`src/rtl/host_write_buffer_if.sv`:
```
// host_write_buffer_if
//   Bundles the host write channel and the controller read channel of the
//   host write buffer.
//   Host write channel : host_valid, host_ready, host_addr, host_data
//   Controller channel : buffer_empty, buffer_read_enable, buffer_addr,
//                        buffer_data, buffer_count
//   Status             : underflow (sticky), clear_flags
//   master : the host/controller side that drives requests and pops
//   slave  : the buffer itself
interface host_write_buffer_if #(
  parameter int BUFFER_LENGTH = 16,
  parameter int DATA_WIDTH    = 32,
  parameter int DEPTH         = 16
);
  localparam int CW = $clog2(DEPTH) + 1;

  logic                     host_valid;
  logic                     host_ready;
  logic [BUFFER_LENGTH-1:0] host_addr;
  logic [DATA_WIDTH-1:0]    host_data;
  logic                     buffer_empty;
  logic                     buffer_read_enable;
  logic [BUFFER_LENGTH-1:0] buffer_addr;
  logic [DATA_WIDTH-1:0]    buffer_data;
  logic [CW-1:0]            buffer_count;
  logic                     underflow;
  logic                     clear_flags;

  modport master (
    output host_valid, host_addr, host_data, buffer_read_enable, clear_flags,
    input  host_ready, buffer_empty, buffer_addr, buffer_data, buffer_count,
           underflow
  );

  modport slave (
    input  host_valid, host_addr, host_data, buffer_read_enable, clear_flags,
    output host_ready, buffer_empty, buffer_addr, buffer_data, buffer_count,
           underflow
  );
endinterface

```
`src/rtl/host_write_buffer.sv`:
```
// host_write_buffer
//   Upstream stage of the NN accelerator controller. Stores host write
//   transactions (address + data) in a FIFO and presents the head entry
//   first-word-fall-through from registered outputs.
//   clk   : clock, rising edge
//   reset : asynchronous, active-high
//   bus   : host_write_buffer_if.slave (host write channel, controller pop
//           channel, buffer_count, sticky underflow with clear_flags)
//
//   state      | meaning
//   HEAD_EMPTY | no entry stored; head registers hold their last value
//   HEAD_VALID | head registers hold a copy of the entry at rd_ptr
module host_write_buffer #(
  parameter int BUFFER_LENGTH = 16,
  parameter int DATA_WIDTH    = 32,
  parameter int DEPTH         = 16
) (
  input  logic                clk,
  input  logic                reset,
  host_write_buffer_if.slave  bus
);
  localparam int IW = $clog2(DEPTH);
  localparam int PW = IW + 1;
  localparam int EW = BUFFER_LENGTH + DATA_WIDTH;

  typedef enum logic {
    HEAD_EMPTY = 1'b0,
    HEAD_VALID = 1'b1
  } head_state_e;

  logic [EW-1:0] mem_q [DEPTH];

  logic [PW-1:0] wr_ptr_q, wr_ptr_d;
  logic [PW-1:0] rd_ptr_q, rd_ptr_d;
  logic [PW-1:0] count_d;
  head_state_e   state_q, state_d;
  logic [EW-1:0] head_q, head_d;
  logic          underflow_q, underflow_d;

  logic          full;
  logic          wr_en;
  logic          pop;
  logic [EW-1:0] next_entry;

  always_comb begin
    full     = (wr_ptr_q[IW-1:0] == rd_ptr_q[IW-1:0]) &&
               (wr_ptr_q[IW] != rd_ptr_q[IW]);
    wr_en    = bus.host_valid & ~full;
    pop      = bus.buffer_read_enable & (state_q == HEAD_VALID);
    wr_ptr_d = wr_ptr_q + PW'(wr_en);
    rd_ptr_d = rd_ptr_q + PW'(pop);
    count_d  = wr_ptr_d - rd_ptr_d;
    // The entry that becomes the head is either already in storage or is
    // the one being written this cycle (head empty, or last entry popped).
    if (rd_ptr_d == wr_ptr_q) begin
      next_entry = {bus.host_addr, bus.host_data};
    end else begin
      next_entry = mem_q[rd_ptr_d[IW-1:0]];
    end
  end

  always_comb begin
    state_d = state_q;
    head_d  = head_q;
    case (state_q)
      HEAD_EMPTY: begin
        if (count_d != '0) begin
          state_d = HEAD_VALID;
          head_d  = next_entry;
        end
      end
      HEAD_VALID: begin
        if (pop) begin
          if (count_d == '0) begin
            state_d = HEAD_EMPTY;
          end else begin
            head_d  = next_entry;
          end
        end
      end
      default: state_d = HEAD_EMPTY;
    endcase
  end

  always_comb begin
    underflow_d = underflow_q;
    if (bus.clear_flags) begin
      underflow_d = 1'b0;
    end else if (bus.buffer_read_enable && (state_q == HEAD_EMPTY)) begin
      underflow_d = 1'b1;
    end
  end

  always_ff @(posedge clk or posedge reset) begin
    if (reset) begin
      wr_ptr_q    <= '0;
      rd_ptr_q    <= '0;
      state_q     <= HEAD_EMPTY;
      head_q      <= '0;
      underflow_q <= 1'b0;
    end else begin
      wr_ptr_q    <= wr_ptr_d;
      rd_ptr_q    <= rd_ptr_d;
      state_q     <= state_d;
      head_q      <= head_d;
      underflow_q <= underflow_d;
    end
  end

  // Storage is deliberately not reset.
  always_ff @(posedge clk) begin
    if (wr_en) begin
      mem_q[wr_ptr_q[IW-1:0]] <= {bus.host_addr, bus.host_data};
    end
  end

  assign bus.host_ready   = ~full;
  assign bus.buffer_empty = (state_q == HEAD_EMPTY);
  assign bus.buffer_addr  = head_q[EW-1:DATA_WIDTH];
  assign bus.buffer_data  = head_q[DATA_WIDTH-1:0];
  assign bus.buffer_count = wr_ptr_q - rd_ptr_q;
  assign bus.underflow    = underflow_q;

endmodule

```
`src/flat_wrapper.sv`:
```
// flat-port wrapper written by rule: the top's interface ports become plain ports
module host_write_buffer_flat 
#(
  parameter int BUFFER_LENGTH = 16,
  parameter int DATA_WIDTH    = 32,
  parameter int DEPTH         = 16
)
  (clk, reset, bus_host_valid, bus_host_addr, bus_host_data, bus_buffer_read_enable, bus_clear_flags, bus_host_ready, bus_buffer_empty, bus_buffer_addr, bus_buffer_data, bus_buffer_count, bus_underflow);
  host_write_buffer_if #(.BUFFER_LENGTH(BUFFER_LENGTH), .DATA_WIDTH(DATA_WIDTH), .DEPTH(DEPTH)) bus_i ();
  input  logic clk;
  input  logic reset;
  input wire logic [$bits(bus_i.host_valid)-1:0] bus_host_valid;
  input wire logic [$bits(bus_i.host_addr)-1:0] bus_host_addr;
  input wire logic [$bits(bus_i.host_data)-1:0] bus_host_data;
  input wire logic [$bits(bus_i.buffer_read_enable)-1:0] bus_buffer_read_enable;
  input wire logic [$bits(bus_i.clear_flags)-1:0] bus_clear_flags;
  output wire logic [$bits(bus_i.host_ready)-1:0] bus_host_ready;
  output wire logic [$bits(bus_i.buffer_empty)-1:0] bus_buffer_empty;
  output wire logic [$bits(bus_i.buffer_addr)-1:0] bus_buffer_addr;
  output wire logic [$bits(bus_i.buffer_data)-1:0] bus_buffer_data;
  output wire logic [$bits(bus_i.buffer_count)-1:0] bus_buffer_count;
  output wire logic [$bits(bus_i.underflow)-1:0] bus_underflow;
  assign bus_i.host_valid = bus_host_valid;
  assign bus_i.host_addr = bus_host_addr;
  assign bus_i.host_data = bus_host_data;
  assign bus_i.buffer_read_enable = bus_buffer_read_enable;
  assign bus_i.clear_flags = bus_clear_flags;
  assign bus_host_ready = bus_i.host_ready;
  assign bus_buffer_empty = bus_i.buffer_empty;
  assign bus_buffer_addr = bus_i.buffer_addr;
  assign bus_buffer_data = bus_i.buffer_data;
  assign bus_buffer_count = bus_i.buffer_count;
  assign bus_underflow = bus_i.underflow;
  host_write_buffer #(.BUFFER_LENGTH(BUFFER_LENGTH), .DATA_WIDTH(DATA_WIDTH), .DEPTH(DEPTH)) u_core (.clk(clk), .reset(reset), .bus(bus_i));
endmodule
```
`config.mk`:
```
export PLATFORM = ihp-sg13g2
export DESIGN_NAME = host_write_buffer_flat
export DESIGN_NICKNAME = d
export VERILOG_FILES = /design/src/rtl/host_write_buffer_if.sv /design/src/rtl/host_write_buffer.sv /design/src/flat_wrapper.sv
export SDC_FILE = /design/constraint.sdc
export NUM_CORES = 1
export LEC_CHECK = 0
export ABC_AREA = 1
export BUFFER_PORTS_ARGS = -buffer_cell sg13g2_buf_2
export CORE_UTILIZATION = 50
export CTS_CLUSTER_DIAMETER = 40
export DETAILED_ROUTE_END_ITERATION = 10
export GPL_ROUTABILITY_DRIVEN = 0
export PLACE_DENSITY = 0.71
export SLEW_MARGIN = 30
export SYNTH_ARGS = -nofsm -noshare
export SYNTH_HDL_FRONTEND = slang
export SYNTH_SLANG_ARGS = --single-unit
```
`constraint.sdc`:
```
create_clock -name clk -period 1.75 [get_ports clk]
set_input_delay 0.175 -clock clk [delete_from_list [all_inputs] [get_ports clk]]
set_output_delay 0.175 -clock clk [all_outputs]
set_load 0.005 [all_outputs]
```
### Word-level counts from Yosys, hierarchy flattened

Memories as Yosys holds them, arrays and structs flattened.
Cells that the tools add are included.

* output and inout bits: 56
* memories kept: 1
* register bits: 60
* input port bits: 53
* word-level logic and storage cells: 39
* RAM bits: 768

Memory list
* u_core.mem_q: words 16, bits a word 48, rd ports 1, clocked after memory_dff 0, wr ports 1, RTL line host_write_buffer.sv:31 `logic [EW-1:0] mem_q [DEPTH];`

* bitwise gates (word level): 4
* add/subtract/negate cells: 4
* mux-type cells: 13
* reductions and logical operators: 6
* equality and inequality tests: 6

Operator list (number)
* 48-bit two-way mux: 4
* 48-bit one-hot mux with 2 select lines: 1
* 5-bit by 1-bit adder with 5-bit output: 2
* 5-bit subtractor: 2
* 1-bit two-way mux: 7
* 5-bit == test: 1
* 5-bit zero test: 1
* 5-bit nonzero test: 1
* 4-bit == test: 1
* 2-bit != test (second input constant): 2
* 3-bit AND reduction: 1
* 1-bit bitwise AND: 2
* 1-bit logical AND: 2
* 2-bit by 1-bit != test with 1-bit output (second input constant): 1
* 1-bit inverter: 2
* 1-bit one-hot mux with 2 select lines: 1
* 2-bit nonzero test: 1
* 1-bit != test: 1

### Longest topological paths before layout

Gate-level depths: netlist of run 1.

* word-level depth: 10
* mapped depth: 21
* depth with buffers taken out: 16

### Least setup slack after synthesis of run 1

OpenSTA, ideal clock, no wires.

* kind: flip-flop to flip-flop
* from: register u_core.wr_ptr_q[2]
* to: register u_core.head_q[37]
* clock period less this slack: 1.607 ns
* stages on the path, launching flop included: 22
* buffers on the path: 6
* library setup time: 0.118 ns
* arrival time: 1.488 ns
* setup slack: 0.143 ns
* data required time: 1.632 ns
* path through: dfrbpq_1 -> buf_8 -> inv_8 -> nand2_2 -> nor2b_1 -> nand2b_1 -> nor2_1 -> nor3_2 -> buf_4 -> nand3_1 -> buf_4 -> nand2_2 -> nand2_1 -> nand2_1 -> nand2_1 -> nand3_1 -> buf_4 -> nand2_2 -> buf_8 -> buf_16 -> nand2_2 -> nand2_1

* longest elaborated chain between the ends: 9
* elaborated cells on any way between the ends: 17
* those cells by class: 2 x add/sub; 4 x eq/ne; 5 x mux; 2 x bitwise; 4 x reduce/logical

Ends and longest elaborated chain
* start, declared: RTL line host_write_buffer.sv:33 `logic [PW-1:0] wr_ptr_q, wr_ptr_d;`
* start signal, assigned: RTL line host_write_buffer.sv:102 `wr_ptr_q <= wr_ptr_d;`
* 4-bit == test: RTL line host_write_buffer.sv:46 `full = (wr_ptr_q[IW-1:0] == rd_ptr_q[IW-1:0]) &&`
* 1-bit logical AND: RTL line host_write_buffer.sv:46
* 1-bit inverter: RTL line host_write_buffer.sv:48 `wr_en = bus.host_valid & ~full;`
* 1-bit bitwise AND: RTL line host_write_buffer.sv:48
* 5-bit by 1-bit adder with 5-bit output *: RTL line host_write_buffer.sv:50 `wr_ptr_d = wr_ptr_q + PW'(wr_en);`
* net u_core.wr_ptr_d[4]: RTL line host_write_buffer.sv:33
* 5-bit subtractor *: RTL line host_write_buffer.sv:52 `count_d = wr_ptr_d - rd_ptr_d;`
* 5-bit zero test or 5-bit nonzero test (tied branches): RTL line host_write_buffer.sv:74, host_write_buffer.sv:67
* 2-bit != test (no source line) or 2-bit by 1-bit != test with 1-bit output (tied branches)
* 3-bit AND reduction (no source line) *
* end signal, assigned: RTL line host_write_buffer.sv:99 `head_q <= '0;`
* end signal, assigned: RTL line host_write_buffer.sv:105 `head_q <= head_d;`
* end, declared: RTL line host_write_buffer.sv:37 `logic [EW-1:0] head_q, head_d;`

Mark *: on every way through the listed nets, which the timed path passes. The rest lies on a longest branch. The select of a mux whose other input is x is not followed.
A chain may end at the register's enable or synchronous reset.

### Worst setup path after layout of run 1

* from: register u_core.state_q
* to: register u_core.head_q[32]

* longest elaborated chain between the ends: 7
* elaborated cells on any way between the ends: 17
* those cells by class: 2 x add/sub; 4 x eq/ne; 5 x mux; 2 x bitwise; 3 x reduce/logical; 1 x memory

Ends and longest elaborated chain
* start, declared: RTL line host_write_buffer.sv:36 `head_state_e state_q, state_d;`
* start signal, assigned: RTL line host_write_buffer.sv:104 `state_q <= state_d;`
* 1-bit bitwise AND: RTL line host_write_buffer.sv:49 `pop = bus.buffer_read_enable & (state_q == HEAD_VALID);`
* 5-bit by 1-bit adder with 5-bit output: RTL line host_write_buffer.sv:51 `rd_ptr_d = rd_ptr_q + PW'(pop);`
* memory 16 x 48 bit or 5-bit == test (tied branches)
* 48-bit two-way mux: RTL line host_write_buffer.sv:55 `if (rd_ptr_d == wr_ptr_q) begin`
* 48-bit two-way mux: RTL line host_write_buffer.sv:74 `if (count_d == '0) begin`
* 48-bit two-way mux: RTL line host_write_buffer.sv:73 `if (pop) begin`
* 48-bit one-hot mux with 2 select lines: RTL line host_write_buffer.sv:65 `case (state_q)`

Several ways; a longest one is shown, not always the timed one. The select of a mux whose other input is x is not followed.

==> impl_metrics.ini, run 1 <==
[timing]
tns_ns = -9.39
skew_ns = 0.0116
fin_crit_ns = 1.99
finalMaxSlewViolations = 0
clock.fmax_mhz = 503
setup_viol = 51
hold_ws_ns = 0.0725
period_share_pct = 114
worst_slack_ns = -0.239
rsz0062_at_grt = yes
worst_pin_slew_ns = 0.284
slew_headroom_pct = 88.7
fanout_violations = 1
hold_viol = 0

[yosys]
ys_seq_elements = 828
syn_area_um2 = 74700
synthSimpleGateAreaFrac_pct = 28.9
synth_warnings = 1
yosys-mux-area-fraction_pct = 0
yosysSeqAreaShare_pct = 54.3
synth_xor_area_share_pct = 0.156
synth_top_cell_by_area = dfrbpq_1
synth.distinct_cells = 28
synth_top_area_share_pct = 54.3
syn_area_per_cell_um2 = 15.5
synth.top_cells.by_area = dfrbpq_1, o21ai_1, nand2_1, nand3_1, nand2b_1
synth_comb_area_leader = simple AND/OR/NAND/NOR gates
synth_compound_area_share_pct = 10.7
syn_inst = 4827

[min_path]
hold_class = input port to flip-flop
hold_path_startpoint = bus_host_addr[7]
min_path_cells = 3
whs_endpoint = u_core.mem_q[14][39]$_DFFE_PP_

[power]
leakage_nw = 3770
irDropWorstVdd_uv = 24700
p_seq_share_pct = 40.3
power_density_nw_per_um2 = 974
p_switching_mw = 27.1
swShare_pct = 27.3
combPwrFrac_pct = 32.2
clock_power_share_pct = 27.5
internal_power_mw = 71.9

[routing]
drc = 0
wire_per_inst_um = 27.8
viasPerCell = 5.81
drt_iter0_markers = 2365
postRouteAntennaNets = 0
wl_mm = 182
vias = 38000
first_pass_iters = 7

[setup_path]
path_class = flip-flop to flip-flop
cpPeakStageDelay_ns = 0.19
crit_path_max_fanout = 8
crit_path_end_kind = flip-flop
rr_endpoint = u_core.head_q[32]$_DFFE_PP0P_
path_common_cell = nor2_1
r2r_start = u_core.state_q$_DFF_PP0_
crit_chain = nand2_2, buf_8, nor2_2, inv_2, buf_1, a22oi_1, o21ai_1, nor2_1, nand3_1, buf_4, buf_16, buf_16, buf_8, nand2_1, nor2_1, nor2_1, nand3_1, nand2_1
crit_path_start_kind = flip-flop
crit_slowest_cell = dfrbpq_2
worst-r2r-setup-slack_ns = -0.24
reg2reg_depth = 18
arrival_ns = 2.28
required_ns = 2.04

[clock_network]
cts_tree = built
h-tree-depth = 5
clkLatencyLatePin_ns = 0.41
clk_pin_slew_ns = 0.02
clockBufferDepth = 4
root_buffer = buf_16
clock-sinks = 828
cts_buffers = 200

[final_layout]
design_area_um2 = 102000
drive_gt1_share_pct = 15.7
antenna_cells = 0
fin_nets = 6480
area_delta_synth_final_pct = 36.1

[floorplanning]
n_tap_cell = 0
coreArea_um2 = 147000
die_w_um = 421
num_rows = 101
start_util_pct = 50.7
dieArea_um2 = 178000
dieHeight_um = 421
ios = 109

[global_routing]
grt-ovfl-total = 0
grt_antenna_before_repair = 1
grt_max_degree = 17
grt_pass1_wl_mm = 272
grt_pass1_vias = 37700
grt.total_usage_pct = 12.9

[placement]
port_buffers = 108
place_hpwl_mm = 132
post_dp_cell_area_um2 = 87600

[job]
cap_violations = 0

[outcome]
outcome = finished with violations
failed_checks = max-fanout violations, negative setup slack
[power groups by stage]
stage,clock [mW],sequential (mW),combinational (mW)
6_report,27.2,39.9,31.8
5_1_grt,28.0,40.4,34.6
4_1_cts,27.2,39.9,30.5
3_5_place_dp,0,39.9,28.5
3_3_place_gp,0,39.8,27.9
2_1_floorplan,0,38.9,17.3
[state kept, by name (all words and copies together), names as in the netlist]
name,count
u_core.rd_ptr_q,5
u_core.wr_ptr_q,5
u_core.mem_q,768
u_core.head_q,48
u_core.state_q,1
u_core.bus.underflow,1
[kinds of logic (layout without fill, tap and decap cells)]
group,count (synthesis),after routing
DFF,828,828
other,1,768
buffers and inverters,532,1474
and+or+nand+nor,2579,2579
xor gates and xnor gates,8,8
AOI/OAI and AO/OA,879,879
[layout make-up]
cell class,count,area (um^2)
Clock buffer,249,10600
Timing Repair Buffer,1067,13800
Clock inverter,62,455
Fill cell,6597,45700
Inverter,96,593
Multi-Input combinational cell,3466,30000
Sequential cell,828,40600
Tie cell,768,5570
[layout by cell type (no fill, tap or decap)]
cell type / netlist / layout
a21oi_1: 14 / 12
a21oi_2: 0 / 2
a221oi_1: 1 / 1
a22oi_1: 2 / 2
buf_1: 252 / 432
buf_16: 2 / 259
buf_2: 148 / 264
buf_4: 25 / 126
buf_8: 9 / 203
dfrbpq_1: 828 / 823
dfrbpq_2: 0 / 5
dlygate4sd3_1: 0 / 32
inv_1: 91 / 105
inv_16: 0 / 1
inv_2: 2 / 36
inv_4: 2 / 15
inv_8: 1 / 1
nand2_1: 987 / 961
nand2_2: 30 / 56
nand2b_1: 554 / 554
nand2b_2: 1 / 1
nand3_1: 618 / 618
nand3b_1: 110 / 110
nand4_1: 3 / 3
nor2_1: 267 / 216
nor2_2: 4 / 55
nor2b_1: 3 / 3
nor3_2: 2 / 2
o21ai_1: 862 / 862
tiehi: 1 / 768
xnor2_1: 5 / 5
xor2_1: 3 / 3
[worst max-delay path by stage]
stage	startpoint	to	slack (ns)	depth (start not counted)
4_1_cts	u_core.state_q$_DFF_PP0_	u_core.head_q[41]$_DFFE_PP0P_	-0.19	21
3_3_place_gp	bus_buffer_read_enable	u_core.head_q[28]$_DFFE_PP0P_	-0.32	20
6_report	u_core.state_q$_DFF_PP0_	u_core.head_q[32]$_DFFE_PP0P_	-0.24	18
2_1_floorplan	u_core.wr_ptr_q[2]$_DFF_PP0_	u_core.head_q[37]$_DFFE_PP0P_	0.14	21
5_1_grt	u_core.state_q$_DFF_PP0_	u_core.head_q[42]$_DFFE_PP0P_	-0.39	18
3_5_place_dp	bus_buffer_read_enable	u_core.head_q[41]$_DFFE_PP0P_	-0.57	20
[stage by stage]
| stage | setup slack, ns | util [%] | std cells | total power, mW |
|---|---|---|---|---|
| 2_1_floorplan | 0.143 | - | 5594 | 56.2 |
| 6_report | -0.239 | 69.0 | 6536 | 99.0 |
| 3_5_place_dp | -0.565 | 59.4 | 6149 | 68.4 |
| 5_1_grt | -0.393 | 69.0 | 6536 | 103 |
| 4_1_cts | -0.191 | 68.3 | 6515 | 97.5 |
| 3_3_place_gp | -0.322 | 59.4 | 6146 | 67.7 |
[Yosys cell counts]
cell type and instances:
a21oi_1 14, a221oi_1 1, a22oi_1 2, buf_1 252
buf_16 2, buf_2 148, buf_4 25, buf_8 9
dfrbpq_1 828, inv_1 91, inv_2 2, inv_4 2
inv_8 1, nand2_1 987, nand2_2 30, nand2b_1 554
nand2b_2 1, nand3_1 618, nand3b_1 110, nand4_1 3
nor2_1 267, nor2_2 4, nor2b_1 3, nor3_2 2
o21ai_1 862, tiehi 1, xnor2_1 5, xor2_1 3
[critical path, delay by kind of cell (launching register included)]
kind,cells,cell delay (ns)
AND/OR/NAND/NOR,9,0.78
buffers and inverters,7,0.67
AO/OA/AOI/OAI,2,0.23
flip-flops,1,0.19
[timing repair]
item | CTS | global route
endpoints found under the hold margin | 72 | 0
hold buffers | 32 | 0
resized for setup | 194 | 154
setup endpoints to repair | 303 | 516
pin swaps | 90 | 78
setup buffers | 25 | 22
[routing by layer]
metal	vias to the layer above	wire length [um]	part of all wire (%)	track usage, %
Metal1	19100	-	-	-
Metal2	17600	91400	50	30.4
Metal3	1238	81800	45	21.3
Metal4	14	8310	4.6	0.564
Metal5	-	95	0.052	0
No activity file was read; power rests on OpenSTA's default activity.
==> run 2: changes to the inputs <==
TNS_END_PERCENT = 5   (was not set)
==> run 2 against run 1 <==
Against the previous run: the run still ends with max-fanout violations, negative setup slack unresolved; die area is the same; sequential power is essentially flat; utilization shrank 0.19 points; combinational power shrank 2%; largest power group unchanged; highest routed layer unchanged.
==> impl_metrics.ini, run 2 (synthesis gave the netlist of run 1 again) <==
[setup_path]
required_ns = 2.04
crit_path_start_kind = flip-flop
path_class = flip-flop to flip-flop
r2r_start = u_core.state_q$_DFF_PP0_
reg2reg_depth = 18
worst-r2r-setup-slack_ns = -0.27
crit_path_end_kind = flip-flop
rr_endpoint = u_core.head_q[0]$_DFFE_PP0P_
arrival_ns = 2.31
crit_path_max_fanout = 8

[floorplanning]
die_w_um = 421
n_tap_cell = 0
dieArea_um2 = 178000
num_rows = 101
ios = 109
start_util_pct = 50.7
dieHeight_um = 421
coreArea_um2 = 147000

[min_path]
min_path_cells = 3
hold_path_startpoint = bus_host_addr[7]
whs_endpoint = u_core.mem_q[14][39]$_DFFE_PP_
hold_class = input port to flip-flop

[placement]
port_buffers = 108
dpl.cell_count = 6149
place_hpwl_mm = 132
post_dp_cell_area_um2 = 87600

[routing]
wl_mm = 182
viasPerCell = 5.84
vias = 38100
postRouteAntennaNets = 0
first_pass_iters = 5
drt_iter0_markers = 2540
wire_per_inst_um = 27.9
drc = 0

[clock_network]
root_buffer = buf_16
clkLatencyLatePin_ns = 0.41
cts_tree = built
clockBufferDepth = 4
cts_buffers = 200
h-tree-depth = 5
clock-sinks = 828
clk_pin_slew_ns = 0.03

[global_routing]
gr-usage-metal3_pct = 21.3
grt_antenna_before_repair = 1
grt_pass1_wl_mm = 271
use_metal4_pct = 0.621
grt.total_usage_pct = 12.9
busiest_layer = Metal2
grt_pass1_vias = 37700
grt_max_degree = 17
metal2_usage_pct = 30.3
grt-ovfl-total = 0

[timing]
hold_ws_ns = 0.0798
fin_crit_ns = 2.02
period_share_pct = 115
hold_viol = 0
setup_viol = 108
rsz0062_at_grt = yes
finalMaxSlewViolations = 0
fanout_violations = 1
slew_headroom_pct = 79.1
skew_ns = 0.0143
clock.fmax_mhz = 495
worst_pin_slew_ns = 0.524
worst_slack_ns = -0.268

[final_layout]
design_area_um2 = 101000
drive_gt1_share_pct = 15.9
antenna_cells = 0
area_delta_synth_final_pct = 35.7
largest_reg_flops = 768
fin_cells = 6519
fin_nets = 6463
final_cell_mix = nand2_1, o21ai_1, dfrbpq_1
final_common_cell = nand2_1
fillers = 6613

[outcome]
outcome = finished with violations
failed_checks = max-fanout violations, negative setup slack

[power]
power_density_nw_per_um2 = 972
leakage_nw = 3780
irDropWorstVdd_uv = 23100

[job]
cap_violations = 0
[run 2: cell type report]
type | count | area [um^2] | area share [%]
clock buffer | 249 | 10600 | 10.5
clock inverter | 62 | 455 | 0.449
inverter | 96 | 577 | 0.569
multi-input combinational | 3466 | 30000 | 29.6
sequential | 828 | 40600 | 40.0
tie | 768 | 5570 | 5.50
timing repair buffer | 1050 | 13500 | 13.3
[run 2: how the worst max path moves through the flow]
| stage | from | end | slack [ns] | cells after the start |
|---|---|---|---|---|
| floorplan | u_core.wr_ptr_q[2]$_DFF_PP0_ | u_core.head_q[37]$_DFFE_PP0P_ | 0.14 | 21 |
| global placement | bus_buffer_read_enable | u_core.head_q[28]$_DFFE_PP0P_ | -0.32 | 20 |
| detailed placement | bus_buffer_read_enable | u_core.head_q[41]$_DFFE_PP0P_ | -0.57 | 20 |
| CTS | u_core.state_q$_DFF_PP0_ | u_core.head_q[41]$_DFFE_PP0P_ | -0.19 | 21 |
| global route | u_core.state_q$_DFF_PP0_ | u_core.head_q[23]$_DFFE_PP0P_ | -0.38 | 18 |
| finish | u_core.state_q$_DFF_PP0_ | u_core.head_q[0]$_DFFE_PP0P_ | -0.27 | 18 |
[run 2: stage by stage]
step | setup TNS [ns] | setup slack [ns] | util, % | power (mW)
after floorplan | 0 | 0.143 | - | 56.2
after global placement | -22.05 | -0.322 | 59.4 | 67.7
after detailed placement | -32.22 | -0.565 | 59.4 | 68.4
after CTS | -9.04 | -0.191 | 68.2 | 97.3
after global routing | -33.48 | -0.380 | 68.8 | 103
final | -15.33 | -0.268 | 68.8 | 98.4
[run 2: critical path: stages, from the launching register on]
cell	delay (ns)
dfrbpq_2	0.19
nand2_2	0.14
buf_2	0.13
nor3_2	0.13
nand2_2	0.11
buf_8	0.10
buf_8	0.07
nand2_2	0.04
nand2_2	0.12
inv_2	0.08
nand2_1	0.11
nand2_1	0.08
nand3_1	0.10
buf_4	0.11
nand2_2	0.07
buf_8	0.13
buf_16	0.09
nand2_2	0.05
nand2_2	0.03
[run 2: power breakdown]
| group | switching, mW | total, mW | internal [mW] |
|---|---|---|---|
| Combinational | 16.4 | 31.2 | 14.9 |
| Clock | 7.70 | 27.2 | 19.5 |
| Sequential | 2.87 | 40.0 | 37.1 |
| Total | 27.0 | 98.4 | 71.5 |
[run 2: metal layers]
layer	part of all wire (%)	wire, um
Metal2	50	91300
Metal3	45	81500
Metal4	4.8	8820
Metal5	0.14	253
[run 2: what timing repair did]
action / 4_1_cts / 5_1_grt
hold buffers: 32 / 1
hold endpoints to repair: 72 / 1
gates resized for setup: 189 / 177
setup buffers: 21 / 7
pin swaps: 84 / 54
setup endpoints to repair: 303 / 481
==> run 3: changes to the inputs <==
CAP_MARGIN = 20   (was not set)
CTS_CLUSTER_DIAMETER = 120   (was 40)
RECOVER_POWER = 100   (was not set)
==> run 3 against run 2 <==
Against the previous run: the run still ends with max-fanout violations, negative setup slack unresolved; global-route usage is 0.38 points lower; final area is 6.2% lower; sequential cell count stayed put; register-to-register slack hardly changed; sequential share of layout area is 2.6 points higher; utilization is 4.3 points lower; sequential power hardly changed; non-clock buffer count is 28 lower; clock skew is 0.0050 ns lower; via count is 3.6% lower; total power is 12% lower; hold slack better by 0.020 ns.
==> impl_metrics.ini, run 3 (synthesis gave the netlist of run 1 again) <==
[clock_network]
h-tree-depth = 4
cts_buffers = 121
root_buffer = buf_16
clkLatencyLatePin_ns = 0.36
clockBufferDepth = 3
clock-sinks = 828
clk_pin_slew_ns = 0.03
cts_tree = built

[timing]
rsz0062_at_grt = yes
worst_slack_ns = -0.256
hold_viol = 0
hold_ws_ns = 0.0998
clock.fmax_mhz = 499
worst_pin_slew_ns = 0.509
fin_crit_ns = 2.01
fanout_violations = 1
period_share_pct = 115
finalMaxSlewViolations = 0
skew_ns = 0.00926
slew_headroom_pct = 79.7
setup_viol = 100

[setup_path]
worst-r2r-setup-slack_ns = -0.26
rr_endpoint = u_core.head_q[22]$_DFFE_PP0P_
crit_slowest_cell = dfrbpq_2
crit_path_max_fanout = 8
path_delay_family = simple AND/OR/NAND/NOR gates
cpPeakStageDelay_ns = 0.18
path_class = flip-flop to flip-flop
crit_path_start_kind = flip-flop
reg2reg_depth = 19
arrival_ns = 2.24
r2r_start = u_core.state_q$_DFF_PP0_
crit_path_end_kind = flip-flop
path_buf_inv = 7
crit_chain = nand2_2, buf_2, nor3_2, nand2_2, buf_2, nand2_2, buf_8, buf_8, buf_16, buf_2, o21ai_1, o21ai_1, nor2_1, nor2_1, nor2_2, buf_8, nor2_1, nand3_1, nand2_1
required_ns = 1.99

[floorplanning]
ios = 109
coreArea_um2 = 147000
num_rows = 101
start_util_pct = 50.7
n_tap_cell = 0
dieHeight_um = 421
die_w_um = 421
dieArea_um2 = 178000

[routing]
first_pass_iters = 5
postRouteAntennaNets = 0
route.layer.metal2.wl_mm = 87.3
drc = 0
drt_iter0_markers = 2024
vias = 36700
viasPerCell = 5.82
wl_metal3_mm = 79.6
wl_mm = 174
wire_per_inst_um = 27.7
metal4_length_mm = 7.66

[global_routing]
grt.total_usage_pct = 12.5
grt-ovfl-total = 0
grt_pass1_wl_mm = 263
grt_max_degree = 17
grt_pass1_vias = 36800
grt_antenna_before_repair = 1

[job]
cap_violations = 0

[final_layout]
design_area_um2 = 95100
fillers = 7282
final_common_cell = nand2_1
fin_nets = 6356
fin_util_pct = 64.5
largest_reg_flops = 768
final_cell_mix = nand2_1, o21ai_1, dfrbpq_1
area_delta_synth_final_pct = 27.3
drive_gt1_share_pct = 12.1
antenna_cells = 0

[min_path]
hold_class = input port to flip-flop
min_path_cells = 5
hold_path_startpoint = bus_host_data[6]
whs_endpoint = u_core.head_q[6]$_DFFE_PP0P_

[power]
leakage_nw = 3950
power_density_nw_per_um2 = 912
power_mw = 86.7
irDropWorstVdd_uv = 72700

[outcome]
outcome = finished with violations
failed_checks = max-fanout violations, negative setup slack

[placement]
port_buffers = 108
place_hpwl_mm = 132
post_dp_cell_area_um2 = 87600
## run 3: metrics by stage
stage / TNS [ns] / instances / worst slack [ns]
detailed placement: -32.22 / 6149 / -0.565
CTS: -8.47 / 6306 / -0.177
finish: -12.39 / 6310 / -0.256
global placement: -22.05 / 6146 / -0.322
floorplan: 0 / 5594 / 0.143
global route: -32.35 / 6310 / -0.371
## run 3: layer usage
| metal | GRT usage, % | part of all wire [%] |
|---|---|---|
| Metal2 | 29.2 | 50 |
| Metal3 | 21.0 | 46 |
| Metal4 | 0.412 | 4.4 |
| Metal5 | 0 | 0.0052 |
## run 3: timing repair
item / 4_1_cts / 5_1_grt
endpoints found under the setup margin: 289 / 486
setup buffers: 24 / 4
resized for setup: 166 / 104
hold buffers: 6 / 0
pin swaps: 58 / 17
hold endpoints to repair: 8 / 0
## run 3: worst max path at each step
stage / startpoint / end / slack, ns / cells after the start
finish: u_core.state_q$_DFF_PP0_ / u_core.head_q[22]$_DFFE_PP0P_ / -0.26 / 19
global route: u_core.state_q$_DFF_PP0_ / u_core.head_q[12]$_DFFE_PP0P_ / -0.37 / 20
CTS: u_core.state_q$_DFF_PP0_ / u_core.head_q[31]$_DFFE_PP0P_ / -0.18 / 20
detailed placement: bus_buffer_read_enable / u_core.head_q[41]$_DFFE_PP0P_ / -0.57 / 20
global placement: bus_buffer_read_enable / u_core.head_q[28]$_DFFE_PP0P_ / -0.32 / 20
floorplan: u_core.wr_ptr_q[2]$_DFF_PP0_ / u_core.head_q[37]$_DFFE_PP0P_ / 0.14 / 21
## run 3: where the power goes
part,switching (mW),internal [mW]
combinational,15.9,14.6
sequential,2.81,37.1
clock,5.68,10.7
## run 3: worst reg2reg max path, delay by kind of cell, from the launching register on
family	cells	stage delay [ns]
AO/OA/AOI/OAI	2	0.17
buffers and inverters	7	0.66
flip-flops	1	0.18
AND/OR/NAND/NOR	10	0.88
## run 3: area by class of cell
cell class	count	area, um^2	area share, %
inverters	96	572	0.601
repair buffers	1022	12600	13.3
tie cells	768	5570	5.86
flip-flops and latches	828	40600	42.7
clock buffers	129	5850	6.16
clock inverters	1	10.9	0.0115
multi-input cells	3466	29800	31.4
